## src/rtl/board_state_scanner.sv

```systemverilog
// Raster-order reader for the board state RAM: streams every cell over valid/ready and tallies stones.
// Optional SCAN_EMPTY_COUNT_EN adds an empty_count output tallying empty cells.
module board_state_scanner #(
    parameter int DATA_BITS      = 2,
    parameter int EDGE_ADDR_BITS = 3
) (
    input  logic                        clk,
    input  logic                        rst,
    input  logic                        start,
    output logic                        busy,
    output logic                        done,
    output logic [2*EDGE_ADDR_BITS-1:0] rd_addr,
    input  logic [DATA_BITS-1:0]        rd_data,
    output logic                        out_valid,
    input  logic                        out_ready,
    output logic [EDGE_ADDR_BITS-1:0]   out_x,
    output logic [EDGE_ADDR_BITS-1:0]   out_y,
    output logic [DATA_BITS-1:0]        out_data,
    output logic                        out_last,
    output logic [2*EDGE_ADDR_BITS:0]   black_count,
    output logic [2*EDGE_ADDR_BITS:0]   white_count
`ifdef SCAN_EMPTY_COUNT_EN
    ,
    output logic [2*EDGE_ADDR_BITS:0]   empty_count
`endif
);

    localparam int AW = 2 * EDGE_ADDR_BITS;
    localparam int CW = AW + 1;
    localparam logic [AW-1:0]        MAX_IDX = '1;
    localparam logic [DATA_BITS-1:0] CELL_EMPTY = DATA_BITS'(0);
    localparam logic [DATA_BITS-1:0] CELL_BLACK = DATA_BITS'(1);
    localparam logic [DATA_BITS-1:0] CELL_WHITE = DATA_BITS'(2);

    typedef enum logic {IDLE, SCAN} state_t;

    state_t                    state_q, state_d;
    logic [AW-1:0]             index_q, index_d;
    logic                      exhausted_q, exhausted_d;
    logic                      valid_q, valid_d;
    logic                      last_q, last_d;
    logic [EDGE_ADDR_BITS-1:0] x_q, x_d, y_q, y_d;
    logic [DATA_BITS-1:0]      data_q, data_d;
    logic                      done_q, done_d;
    logic [CW-1:0]             black_q, black_d, white_q, white_d;
    logic [CW-1:0]             empty_q, empty_d;
    logic                      load, accept;

    always_comb begin
        state_d     = state_q;
        index_d     = index_q;
        exhausted_d = exhausted_q;
        valid_d     = valid_q;
        last_d      = last_q;
        x_d         = x_q;
        y_d         = y_q;
        data_d      = data_q;
        done_d      = 1'b0;
        black_d     = black_q;
        white_d     = white_q;
        empty_d     = empty_q;
        // exhausted_q stops the index at the last cell so nothing is re-read
        load   = (state_q == SCAN) && !exhausted_q && (!valid_q || out_ready);
        accept = valid_q && out_ready;
        case (state_q)
            IDLE: begin
                if (start) begin
                    state_d     = SCAN;
                    index_d     = '0;
                    exhausted_d = 1'b0;
                    black_d     = '0;
                    white_d     = '0;
                    empty_d     = '0;
                end
            end
            SCAN: begin
                if (accept) begin
                    valid_d = 1'b0;
                    last_d  = 1'b0;
                    if (last_q) begin
                        state_d = IDLE;
                        done_d  = 1'b1;
                        index_d = '0;
                    end
                end
                if (load) begin
                    data_d     = rd_data;
                    {y_d, x_d} = index_q;
                    valid_d    = 1'b1;
                    last_d     = (index_q == MAX_IDX);
                    if (index_q == MAX_IDX) exhausted_d = 1'b1;
                    else                    index_d     = index_q + 1'b1;
                    if (rd_data == CELL_BLACK) black_d = black_q + 1'b1;
                    if (rd_data == CELL_WHITE) white_d = white_q + 1'b1;
                    if (rd_data == CELL_EMPTY) empty_d = empty_q + 1'b1;
                end
            end
            default: state_d = IDLE;
        endcase
    end

    always_ff @(posedge clk) begin
        if (rst) begin
            state_q     <= IDLE;
            index_q     <= '0;
            exhausted_q <= 1'b0;
            valid_q     <= 1'b0;
            last_q      <= 1'b0;
            x_q         <= '0;
            y_q         <= '0;
            data_q      <= '0;
            done_q      <= 1'b0;
            black_q     <= '0;
            white_q     <= '0;
            empty_q     <= '0;
        end else begin
            state_q     <= state_d;
            index_q     <= index_d;
            exhausted_q <= exhausted_d;
            valid_q     <= valid_d;
            last_q      <= last_d;
            x_q         <= x_d;
            y_q         <= y_d;
            data_q      <= data_d;
            done_q      <= done_d;
            black_q     <= black_d;
            white_q     <= white_d;
            empty_q     <= empty_d;
        end
    end

    assign busy        = (state_q == SCAN);
    assign done        = done_q;
    assign rd_addr     = index_q;
    assign out_valid   = valid_q;
    assign out_x       = x_q;
    assign out_y       = y_q;
    assign out_data    = data_q;
    assign out_last    = last_q;
    assign black_count = black_q;
    assign white_count = white_q;
`ifdef SCAN_EMPTY_COUNT_EN
    assign empty_count = empty_q;
`else
    logic unused_empty;
    assign unused_empty = ^empty_q;
`endif

endmodule

```

## config.mk

```make
export PLATFORM = ihp-sg13g2
export DESIGN_NAME = board_state_scanner
export DESIGN_NICKNAME = d
export VERILOG_FILES = /design/src/rtl/board_state_scanner.sv
export SDC_FILE = /design/constraint.sdc
export NUM_CORES = 1
export LEC_CHECK = 0
export BUFFER_PORTS_ARGS = -buffer_cell sg13g2_buf_2
export CORE_ASPECT_RATIO = 1.4
export CORE_MARGIN = 22
export CORE_UTILIZATION = 50
export DETAILED_ROUTE_END_ITERATION = 7
export GPL_ROUTABILITY_DRIVEN = 1
export GPL_TIMING_DRIVEN = 0
export HOLD_SLACK_MARGIN = 0.03
export PLACE_DENSITY_LB_ADDON = 0.08
export REMOVE_ABC_BUFFERS = 1
export SYNTH_ARGS = -nofsm -noshare
export SYNTH_HDL_FRONTEND = slang
export SYNTH_SLANG_ARGS = --single-unit
```

## constraint.sdc

```tcl
create_clock -name clk -period 1.3 [get_ports clk]
set_clock_uncertainty 0.1 [all_clocks]
set_input_delay 0.195 -clock clk [delete_from_list [all_inputs] [get_ports clk]]
set_output_delay 0.195 -clock clk [all_outputs]
set_load 0.01 [all_outputs]
```

# ---- Word level (Yosys, flattened, before mapping)
# Index checks and enable logic that the tools add are counted.
dict set report classes {
  n_addsub 3
  eq_ne 8
  muxes 25
  bitwise 2
  n_reduce_logical 13
}
# operator n
set op_table {}
lappend op_table {{$mux W7} 5}
lappend op_table {{$mux W6} 5}
lappend op_table {{$pmux W7 S2} 2}
lappend op_table {{$add A7 B1 Y7 const B} 2}
lappend op_table {{$pmux W6 S2} 1}
lappend op_table {{$mux W1} 10}
lappend op_table {{$reduce_and A3 Y1} 3}
lappend op_table {{$ne A2 B1 Y1 const B} 4}
lappend op_table {{$add A6 B1 Y6 const B} 1}
lappend op_table {{$eq A6 B6 Y1 const B} 1}
lappend op_table {{$pmux W1 S2} 2}
lappend op_table {{$reduce_and A2 Y1} 2}
lappend op_table {{$logic_and A1 B1 Y1} 3}
lappend op_table {{$reduce_or A3 Y1} 1}
lappend op_table {{$eq A2 B1 Y1 const B} 1}
lappend op_table {{$eq A2 B2 Y1 const B} 1}
lappend op_table {{$logic_not A1 Y1} 2}
lappend op_table {{$ne A2 B2 Y1 const B} 1}
lappend op_table {{$not A1 Y1} 2}
lappend op_table {{$reduce_bool A2 Y1} 1}
lappend op_table {{$logic_or A1 B1 Y1} 1}
dict set report totals {
  register_bits 33
  elab_cells 62
}

# ---- Logic depth before layout (Yosys ltp)
# Gate-level depths: netlist of the first run.
dict set report logic_depth {
  ltp_word 5
  mapped_depth 6
}

# ---- Worst setup path after synthesis of the first run
# Ideal clock, no wire load.
dict set report synth_timing {
  path_type {flip-flop to flip-flop}
  startpoint {register state_q, in the netlist busy}
  endpoint {register white_q[6], in the netlist white_count[6]}
  arrival_ps 863
  path_slack_ps 199
  stages_incl_launch_ff 6
  path_buffers 1
  synth_period_minus_slack_ps 1101
  cell_sequence {dfrbpq_1 -> nor2b_2 -> and3_1 -> buf_2 -> nand4_1 -> a221oi_1}
}
dict set report synth_via {
  elab_chain_cells 4
  word_cells_on_any_way 8
}
# element line
set synth_lines {}
lappend synth_lines {{start, declared} 37} ;# state_t state_q, state_d;
lappend synth_lines {{start signal, assigned} 117} ;# state_q <= state_d;
lappend synth_lines {{$logic_and A1 B1 Y1 (2 in series)} 63} ;# load = (state_q == SCAN) && !exhausted_q && (!valid_q || out_ready);
lappend synth_lines {{$ne A2 B1 Y1 (no source line)} --}
lappend synth_lines {{$reduce_and A3 Y1 (no source line)} --}
lappend synth_lines {{end signal, assigned} 127} ;# white_q <= white_d;
lappend synth_lines {{end, declared} 45} ;# logic [CW-1:0] black_q, black_d, white_q, white_d;
# Several ways; a longest one is shown, not always the timed one.
# A chain may end at the register's enable or synchronous reset.

# ---- Worst setup path in the final report of the first run
dict set report layout_timing {
  startpoint {register state_q, in the netlist busy}
  endpoint {register black_q[4], in the netlist black_count[4]}
}
dict set report layout_via {
  elab_chain_cells 4
  word_cells_on_any_way 8
}
# element line
set layout_lines {}
lappend layout_lines {{$logic_and A1 B1 Y1 (2 in series)} 63}
lappend layout_lines {{$ne A2 B1 Y1 (no source line)} --}
lappend layout_lines {{$reduce_and A3 Y1 (no source line)} --}
lappend layout_lines {{end signal, assigned} 126} ;# black_q <= black_d;
lappend layout_lines {{end, declared} 45}
# Several ways; a longest one is shown, not always the timed one.

==> results.txt, run 1 <==
Status = complete, no violations
Hold Path Class = primary input to flip-flop
CP peak stage delay = 200 ps
Commonest non-fill, non-tap cell in the layout = buf_2
Largest net degree at the start of global routing = 9
TAP cells = 0
Final setup viols = 0
Post-synthesis mux area share = 0.0223
CTS buffer count = 9
Initial Utilization = 0.508
Min Hold Slack = 51.0 ps
Die Y = 139 microns
Post-route minimum period = 1220 ps
Worst path bufs/invs = 3
# DRC = 0
Grt ovf = 0
Fmax = 817 MHz
Share of cells above drive strength 1 = 0.182
# diodes = 0
Netlist Area Pre-Place = 0.00325 sq mm
Comb power frac = 0.070
GP Congestion = 0.498
YS warnings = 1
CP Class = flip-flop to flip-flop
Pwr dens = 506 mW/mm^2
Slew HR = 0.889
Grt Metal3 use = 0.0898
Max clock buf depth = 2
Largest family of logic cells by synthesized area = simple AND/OR/NAND/NOR gates
Library cells used by synthesis = 30
CP top delay family = simple AND/OR/NAND/NOR gates
Routed len/inst = 21.8 microns
Nets = 308
Total GRT Usage = 0.0635
Worst EP required = 1310 ps
Io pins = 38
GR peak layer = Metal2
Leak pwr = 158 nW
Clock Tree Root = buf_4
Fin. max-slew vios = 0
Vias = 1,745
Storage cell area = 0.00162 sq mm
Area Growth Syn to Fin = 26.2%
Xor/xnor share of the synthesized area = 0.00446
Compound-Gate Fraction of Synth Area = 0.158
Num rows = 25
Crit-path max FO = 8
Hold Vio Cnt, Final = 0
Reg2reg setup slack = 80 ps
Synthesized area per cell = 15.6 sq um
Most frequent CP cell = buf_1
CP arrival = 1240 ps
First-pass GRT wire length = 10,800 microns
Max-fanout violation count = 0
Core Region = 0.00640 sq mm
Overall power = 0.00208 W
DIE AREA = 0.0156 sq mm
Detailed Route WL = 6680 microns
Critical Path, Cell by Cell = buf_8 -> nor2b_2 -> buf_1 -> buf_1 -> and3_1 -> o21ai_1 -> mux2_1
Clock network power share = 0.253
Metal4 wire length = 352 microns
Final period util = 0.942
Most frequent cells in the layout = buf_2 (38), tiehi (33), dfrbpq_1 (32), a21oi_1 (26), nand2_1 (25)
RSZ-0062 raised after global routing = no
Initial antenna violation count = 0
Vias per std cell = 5.68
Switch share = 0.174
Final HPWL DP = 5110 microns
Critical-path top delay cell = dfrbpq_2
Finished Core Util = 0.641
GRT Metal2 Usage = 0.175
Worst-path clk slew = 40 ps
Post-CTS Hold Fix Bufs = 0
H-tree Lvls = 3
Seq/Total Area, Yosys = 0.497
Critical Path Source Type = flip-flop
Yosys top cell by area = dfrbpq_1
Max cap viols = 0
Metal4 GRT Util = 0
Share of the synthesized area in the top cell type = 0.497
Initial DRT Pass Iterations = 4
Clock latency on the worst-skew pair = 230 ps
#FFs+latches synth = 33
Max rail drop VDD = 5.21 mV
Synth area leaders = dfrbpq_1 (50%), a21oi_1 (7.3%), nand2_1 (5.6%)
Wl on Metal2 = 3600 microns
Die width = 112 microns
Vias in the first global route = 1,728
Gate Count Post-Synth = 208
Multi-input gate area = 0.00148 sq mm
CP Capture Type = flip-flop
CTS tree = built
Synthesized-area fraction occupied by and/or/nand/nor cells = 0.268
Final TNS setup = 0 ps
Drt initial violations = 124
Psw = 0.000362 W
Worst Max-Slew Pin Slew = 278 ps
Sequential share of power = 0.677
Metal3 wire length = 2730 microns
Buffers on Ports = 37
CTS Sinks = 33
Fillers = 355
Internal power = 0.00171 W
Number of antenna-violating nets in the routed design = 0
[sequential cells by signal (all words and copies together), names as in the netlist]
register,flops
busy,1
done,1
out_data,2
exhausted_q,1
out_last,1
black_count,7
out_y,3
white_count,7
out_valid,1
out_x,3
rd_addr,6
[through the flow]
stage / worst slack [ps] / area [sq um] / std cells
after floorplan: 48.2 / 3400 / 232
after global placement: -201 / 3740 / 269
after detailed placement: -200 / 3810 / 279
after CTS: 10.0 / 4080 / 306
after global routing: 1.56 / 4100 / 307
final: 75.4 / 4100 / 307
[timing repair]
item | in CTS | in global routing
setup endpoints to repair | 21 | 19
endpoints found under the hold margin | 0 | 0
setup buffers | 11 | 1
pin swaps | 0 | 2
resized for setup | 5 | 3
[worst reg2reg max path: stages, from the launching register on]
cell	delay, ps
dfrbpq_2	200
buf_8	80
nor2b_2	140
buf_1	90
buf_1	90
and3_1	180
o21ai_1	90
mux2_1	140
[layer usage]
layer / vias up / share of wire
Metal1: 930 / -
Metal2: 757 / 0.54
Metal3: 58 / 0.41
Metal4: 0 / 0.053
Metal5: - / 0
[worst paths after layout]
path | startpoint | endpoint | cells after the start
max reg2reg | busy$_SDFF_PP0_ | black_count[4]$_SDFFE_PP0P_ | 7
min reg2reg | out_x[1]$_SDFFE_PP0P_ | out_x[1]$_SDFFE_PP0P_ | 2
min | rd_data[0] | out_data[0]$_SDFFE_PP0P_ | 3
max | busy$_SDFF_PP0_ | black_count[4]$_SDFFE_PP0P_ | 7
[power groups by stage]
stage / Combinational [W] / Sequential, W / Clock (W)
6_report: 0.000145 / 0.00141 / 0.000525
5_1_grt: 0.000162 / 0.00141 / 0.000580
4_1_cts: 0.000141 / 0.00140 / 0.000539
3_5_place_dp: 0.000130 / 0.00142 / 0
3_3_place_gp: 0.000117 / 0.00142 / 0
2_1_floorplan: 0.0000672 / 0.00142 / 0
[cell type report]
cell class,count,area share
Inverter,14,0.0186
Timing Repair Buffer,59,0.127
Sequential cell,33,0.395
Clock inverter,7,0.00929
Multi-Input combinational cell,152,0.360
Clock buffer,9,0.0318
Tie cell,33,0.0584
[synthesized netlist by cell type]
cell type / instances
or4_1: 2
mux2_1: 4
a221oi_1: 6
buf_1: 4
nor2b_2: 1
and3_1: 3
nor2b_1: 5
nand2b_2: 1
nor3_2: 1
a21oi_1: 26
nand3b_1: 2
dfrbpq_1: 33
xnor2_1: 1
or2_1: 1
a21o_1: 1
nand2_1: 25
inv_1: 14
and2_1: 5
nand4_1: 5
nor3_1: 10
or3_1: 2
buf_8: 1
o21ai_1: 16
buf_2: 3
and4_1: 3
nand2b_1: 3
nand3_1: 13
a22oi_1: 3
nor2_1: 13
tiehi: 1
[kinds of logic after synthesis]
group,Yosys count
buf+inv,22
compound gates,52
xor+xnor,1
flops,33
simple gates,95
other cells,1
mux,4
No activity file was read; power rests on OpenSTA's default activity.
==> run 2: changes to the inputs <==
Settings changed: SETUP_SLACK_MARGIN from default to 0.4.
==> run 2 against run 1 <==
Compared with the run above:
- global-route usage increased by 0.61 points
- highest routed layer unchanged
- largest cell class unchanged
- largest power group unchanged
- total power increased by 4.7%
- critical path depth unchanged
==> results.txt, run 2 (synthesis gave the netlist of run 1 again) <==
Status = complete, no violations
Critical Path Source Type = flip-flop
Hold path depth = 3
GP Congestion = 0.498
Metal4 wire length = 618 microns
Core Region = 0.00640 sq mm
Vias = 1,972
Storage cell area = 0.00164 sq mm
Post-CTS Hold Fix Bufs = 0
Crit-path max FO = 4
Clock latency on the worst-skew pair = 230 ps
Total GRT Usage = 0.0696
Clock Tree Root = buf_4
Detailed Route WL = 7880 microns
Pwr dens = 461 mW/mm^2
Largest net degree at the start of global routing = 9
Worst EP required = 1300 ps
DIE AREA = 0.0156 sq mm
CP arrival = 1170 ps
Max rail drop VDD = 5.55 mV
CP Class = flip-flop to flip-flop
# DRC = 0
H-tree Lvls = 3
Clock network power share = 0.242
Final period util = 0.898
Nets = 347
Number of antenna-violating nets in the routed design = 0
Vias in the first global route = 1,857
Hold Vio Cnt, Final = 0
Die Y = 139 microns
Wl on Metal2 = 4250 microns
Worst Max-Slew Pin Slew = 204 ps
CTS Sinks = 33
Internal power = 0.00178 W
Psw = 0.000394 W
Initial DRT Pass Iterations = 4
Area Growth Syn to Fin = 44.8%
Metal3 wire length = 3010 microns
Most frequent cells in the layout = buf_2 (53), tiehi (33), buf_1 (33), inv_1 (20), dfrbpq_1 (20)
Routed len/inst = 22.8 microns
Final setup viols = 0
Min Hold Slack = 55.8 ps
Initial Utilization = 0.508
Comb power frac = 0.109
Initial antenna violation count = 0
TAP cells = 0
Post-route minimum period = 1170 ps
Final HPWL DP = 5110 microns
Buffers on Ports = 37
Fmax = 856 MHz
Max cap viols = 0
Max clock buf depth = 2
Max-fanout violation count = 0
Fin. max-slew vios = 0
Leak pwr = 135 nW
Placed cells = 279
Switch share = 0.181
Fillers = 302
Io pins = 38
Share of cells above drive strength 1 = 0.344
Drt initial violations = 149
Multi-input gate area = 0.00159 sq mm
First-pass GRT wire length = 11,800 microns
Num rows = 25
Grt ovf = 0
CTS tree = built
CP Capture Type = flip-flop
# diodes = 0
Sequential share of power = 0.649
Slew HR = 0.919
Commonest non-fill, non-tap cell in the layout = buf_2
Hold Path Class = primary input to flip-flop
RSZ-0062 raised after global routing = yes
Vias per std cell = 5.70
Final Non-Filler Cells = 346
R2R depth = 7
Die width = 112 microns
CTS buffer count = 9
Worst-path clk slew = 40 ps
run 2: cell count changes in the layout (fill, tap and decap cells not counted), sizes merged:
cell and change:
buf +39
run 2: worst max-delay path: stages, from the launching register on:
cell and delay (ps):
dfrbpq_2 200, buf_8 70, nor2b_2 130, buf_1 130
a221oi_1 100, buf_2 120, o21ai_1 110, a21oi_1 90
run 2: stage by stage:
| step | utilization | total power [W] | setup slack [ps] | setup TNS, ps | instance area, sq um |
|---|---|---|---|---|---|
| CTS | 0.703 | 0.00215 | 150 | 0 | 4490 |
| floorplan | - | 0.00149 | 48.2 | 0 | 3400 |
| detailed placement | 0.596 | 0.00155 | -200 | -2280 | 3810 |
| global route | 0.736 | 0.00225 | 58.3 | 0 | 4710 |
| finish | 0.736 | 0.00217 | 132 | 0 | 4710 |
| global placement | 0.585 | 0.00154 | -201 | -2250 | 3740 |
run 2: final cells by class:
type	instances	share of cell area
tie	33	0.0509
multi-input combinational	152	0.338
clock buffer	9	0.0277
sequential	33	0.348
inverter	14	0.0173
timing repair buffer	98	0.209
clock inverter	7	0.00809
run 2: worst paths after layout:
path	startpoint	end	slack, ps
setup / recovery	busy$_SDFF_PP0_	rd_addr[2]$_SDFFE_PP0P_	130
hold / removal	rd_data[0]	out_data[0]$_SDFFE_PP0P_	60
setup reg to reg	busy$_SDFF_PP0_	rd_addr[2]$_SDFFE_PP0P_	130
hold reg to reg	out_data[0]$_SDFFE_PP0P_	out_data[0]$_SDFFE_PP0P_	200
run 2: per-layer routing:
layer,vias up,GRT usage,share of wire
Metal4,0,0.000614,0.078
Metal1,1002,-,-
Metal2,874,0.198,0.54
Metal5,-,0,0
Metal3,96,0.0933,0.38
run 2: power by group through the flow:
stage / Clock [W] / Combinational (W) / Sequential (W)
6_report: 0.000527 / 0.000237 / 0.00141
5_1_grt: 0.000582 / 0.000254 / 0.00141
4_1_cts: 0.000539 / 0.000200 / 0.00141
3_5_place_dp: 0 / 0.000130 / 0.00142
3_3_place_gp: 0 / 0.000117 / 0.00142
2_1_floorplan: 0 / 0.0000672 / 0.00142
run 2: timing repair:
action | 4_1_cts | 5_1_grt
hold endpoints to repair | 0 | 0
pin swaps | 31 | 17
resized for setup | 50 | 19
setup buffers | 35 | 16
endpoints found under the setup margin | 41 | 45
==> run 3: changes to the inputs <==
Clock period 1.3 ns to 1.25 ns, I/O delays scaled along.
==> run 3 against run 2 <==
Compared with the run above:
- maximum frequency down 2.6%
- final area up 3.0%
- via count up 2.5%
- critical path depth up 1
- cell count up 1.2%
- combinational power up 8.4%
- worst setup slack worse by 82 ps
- core utilization up 2.2 points
- sequential share of layout area down 0.79 points
- sequential cell count unchanged
- routed wire length up 3.4%
- register-to-register slack worse by 80 ps
==> results.txt, run 3 (synthesis gave the netlist of run 1 again) <==
Fin. max-slew vios = 0
Initial DRT Pass Iterations = 4
Initial antenna violation count = 0
CP peak stage delay = 190 ps
Io pins = 38
Commonest non-fill, non-tap cell in the layout = buf_2
Critical Path Source Type = flip-flop
Largest net degree at the start of global routing = 9
Hold Path Class = primary input to flip-flop
Hold Vio Cnt, Final = 0
Drt initial violations = 200
Status = complete, no violations
Final period util = 0.960
Clock latency on the worst-skew pair = 230 ps
Routed len/inst = 23.3 microns
Most frequent CP cell = buf_8
Number of antenna-violating nets in the routed design = 0
RSZ-0062 raised after global routing = yes
Final Non-Filler Cells = 350
Critical-path top delay cell = dfrbpq_2
Max rail drop VDD = 5.64 mV
Vias = 2,021
CTS buffer count = 9
Worst EP required = 1240 ps
Detailed Route WL = 8150 microns
Clock Tree Root = buf_4
Post-route minimum period = 1200 ps
Fmax = 834 MHz
Num rows = 25
Vias per std cell = 5.77
Area Growth Syn to Fin = 49.2%
Core Region = 0.00640 sq mm
Max clock buf depth = 2
Buffers on Ports = 37
Initial Utilization = 0.508
Critical Path, Cell by Cell = buf_8 -> buf_1 -> nand2b_1 -> buf_2 -> buf_8 -> nor3_2 -> nand4_1 -> o21ai_1
Crit-path max FO = 4
Worst-path clk slew = 40 ps
Multi-input gate area = 0.00159 sq mm
Nets = 351
CTS Sinks = 33
Worst Max-Slew Pin Slew = 204 ps
Total GRT Usage = 0.0699
Fillers = 289
# DRC = 0
Grt ovf = 0
Share of cells above drive strength 1 = 0.357
Placed cells = 279
CP Class = flip-flop to flip-flop
Dpl cell area = 0.00381 sq mm
Die Y = 139 microns
Max cap viols = 0
Pwr dens = 469 mW/mm^2
CP top delay family = buffers and inverters
Vias in the first global route = 1,877
Leak pwr = 132 nW
# diodes = 0
DIE AREA = 0.0156 sq mm
TAP cells = 0
GP Congestion = 0.498
Slew HR = 0.919
H-tree Lvls = 3
CP arrival = 1190 ps
Final HPWL DP = 5110 microns
CP Capture Type = flip-flop
Design Area, Final = 0.00485 sq mm
Most frequent cells in the layout = buf_2 (45), buf_1 (37), tiehi (33), inv_1 (19), dfrbpq_2 (19)
CTS tree = built
Finished Core Util = 0.758
Die width = 112 microns
First-pass GRT wire length = 11,900 microns
Final setup viols = 0
Worst path bufs/invs = 4
Max-fanout violation count = 0
Storage cell area = 0.00165 sq mm
Overall power = 0.00227 W
[run 3: cell types whose count changed in the layout (fill, tap and decap cells not counted)]
cell | previous run | this run
inv_2 | 0 | 1
buf_8 | 10 | 16
inv_1 | 20 | 19
dfrbpq_1 | 20 | 14
dlygate4sd3_1 | 0 | 1
dfrbpq_2 | 13 | 19
buf_1 | 33 | 37
buf_4 | 11 | 12
buf_2 | 53 | 45
[run 3: cell type report]
cell class	count	area share
multi-input combinational	152	0.328
sequential	33	0.340
clock buffer	9	0.0269
tie	33	0.0494
inverter	14	0.0172
clock inverter	7	0.00786
timing repair buffer	102	0.230
[run 3: report_power, final]
group	switching (W)	internal [W]
registers	0.0000139	0.00145
logic	0.000130	0.000126
clock network	0.000270	0.000280
total	0.000414	0.00186
[run 3: path summary, 6_finish.rpt]
check                                               from                        to  slack [ps]  cells past startpoint
worst max-delay path                     busy$_SDFF_PP0_   rd_addr[5]$_SDFFE_PP0P_          50                      8
worst min-delay path                          rd_data[1]  out_data[1]$_SDFFE_PP0P_          60                      3
worst max register to register           busy$_SDFF_PP0_   rd_addr[5]$_SDFFE_PP0P_          50                      8
worst min register to register  out_data[0]$_SDFFE_PP0P_  out_data[0]$_SDFFE_PP0P_         200                      2
[run 3: worst reg2reg max path: cells and delay by family (launching register included)]
kind | cells | stage delay [ps]
buf+inv | 4 | 340
compound gates | 1 | 80
flops | 1 | 190
simple gates | 3 | 330
[run 3: timing repair]
item	4_1_cts	5_1_grt
gates cloned	0	0
endpoints found under the setup margin	49	54
setup buffers	39	15
pin swaps	31	17
hold buffers	0	1
endpoints found under the hold margin	0	1
resized for setup	57	26
[run 3: through the flow]
step,hold slack [ps],worst slack [ps],TNS [ps]
after floorplan,140,-1.84,-1.84
after global routing,46.0,37.9,0
after detailed placement,192,-250,-3390
after global placement,186,-251,-3440
final,61.3,50.4,0
after CTS,36.8,99.6,0
[run 3: metal layers]
| layer | global-route usage | up-vias | wire length, microns |
|---|---|---|---|
| Metal5 | 0 | - | 5 |
| Metal4 | 0.000921 | 2 | 732 |
| Metal3 | 0.0940 | 116 | 3120 |
| Metal2 | 0.198 | 897 | 4290 |
| Metal1 | - | 1006 | - |
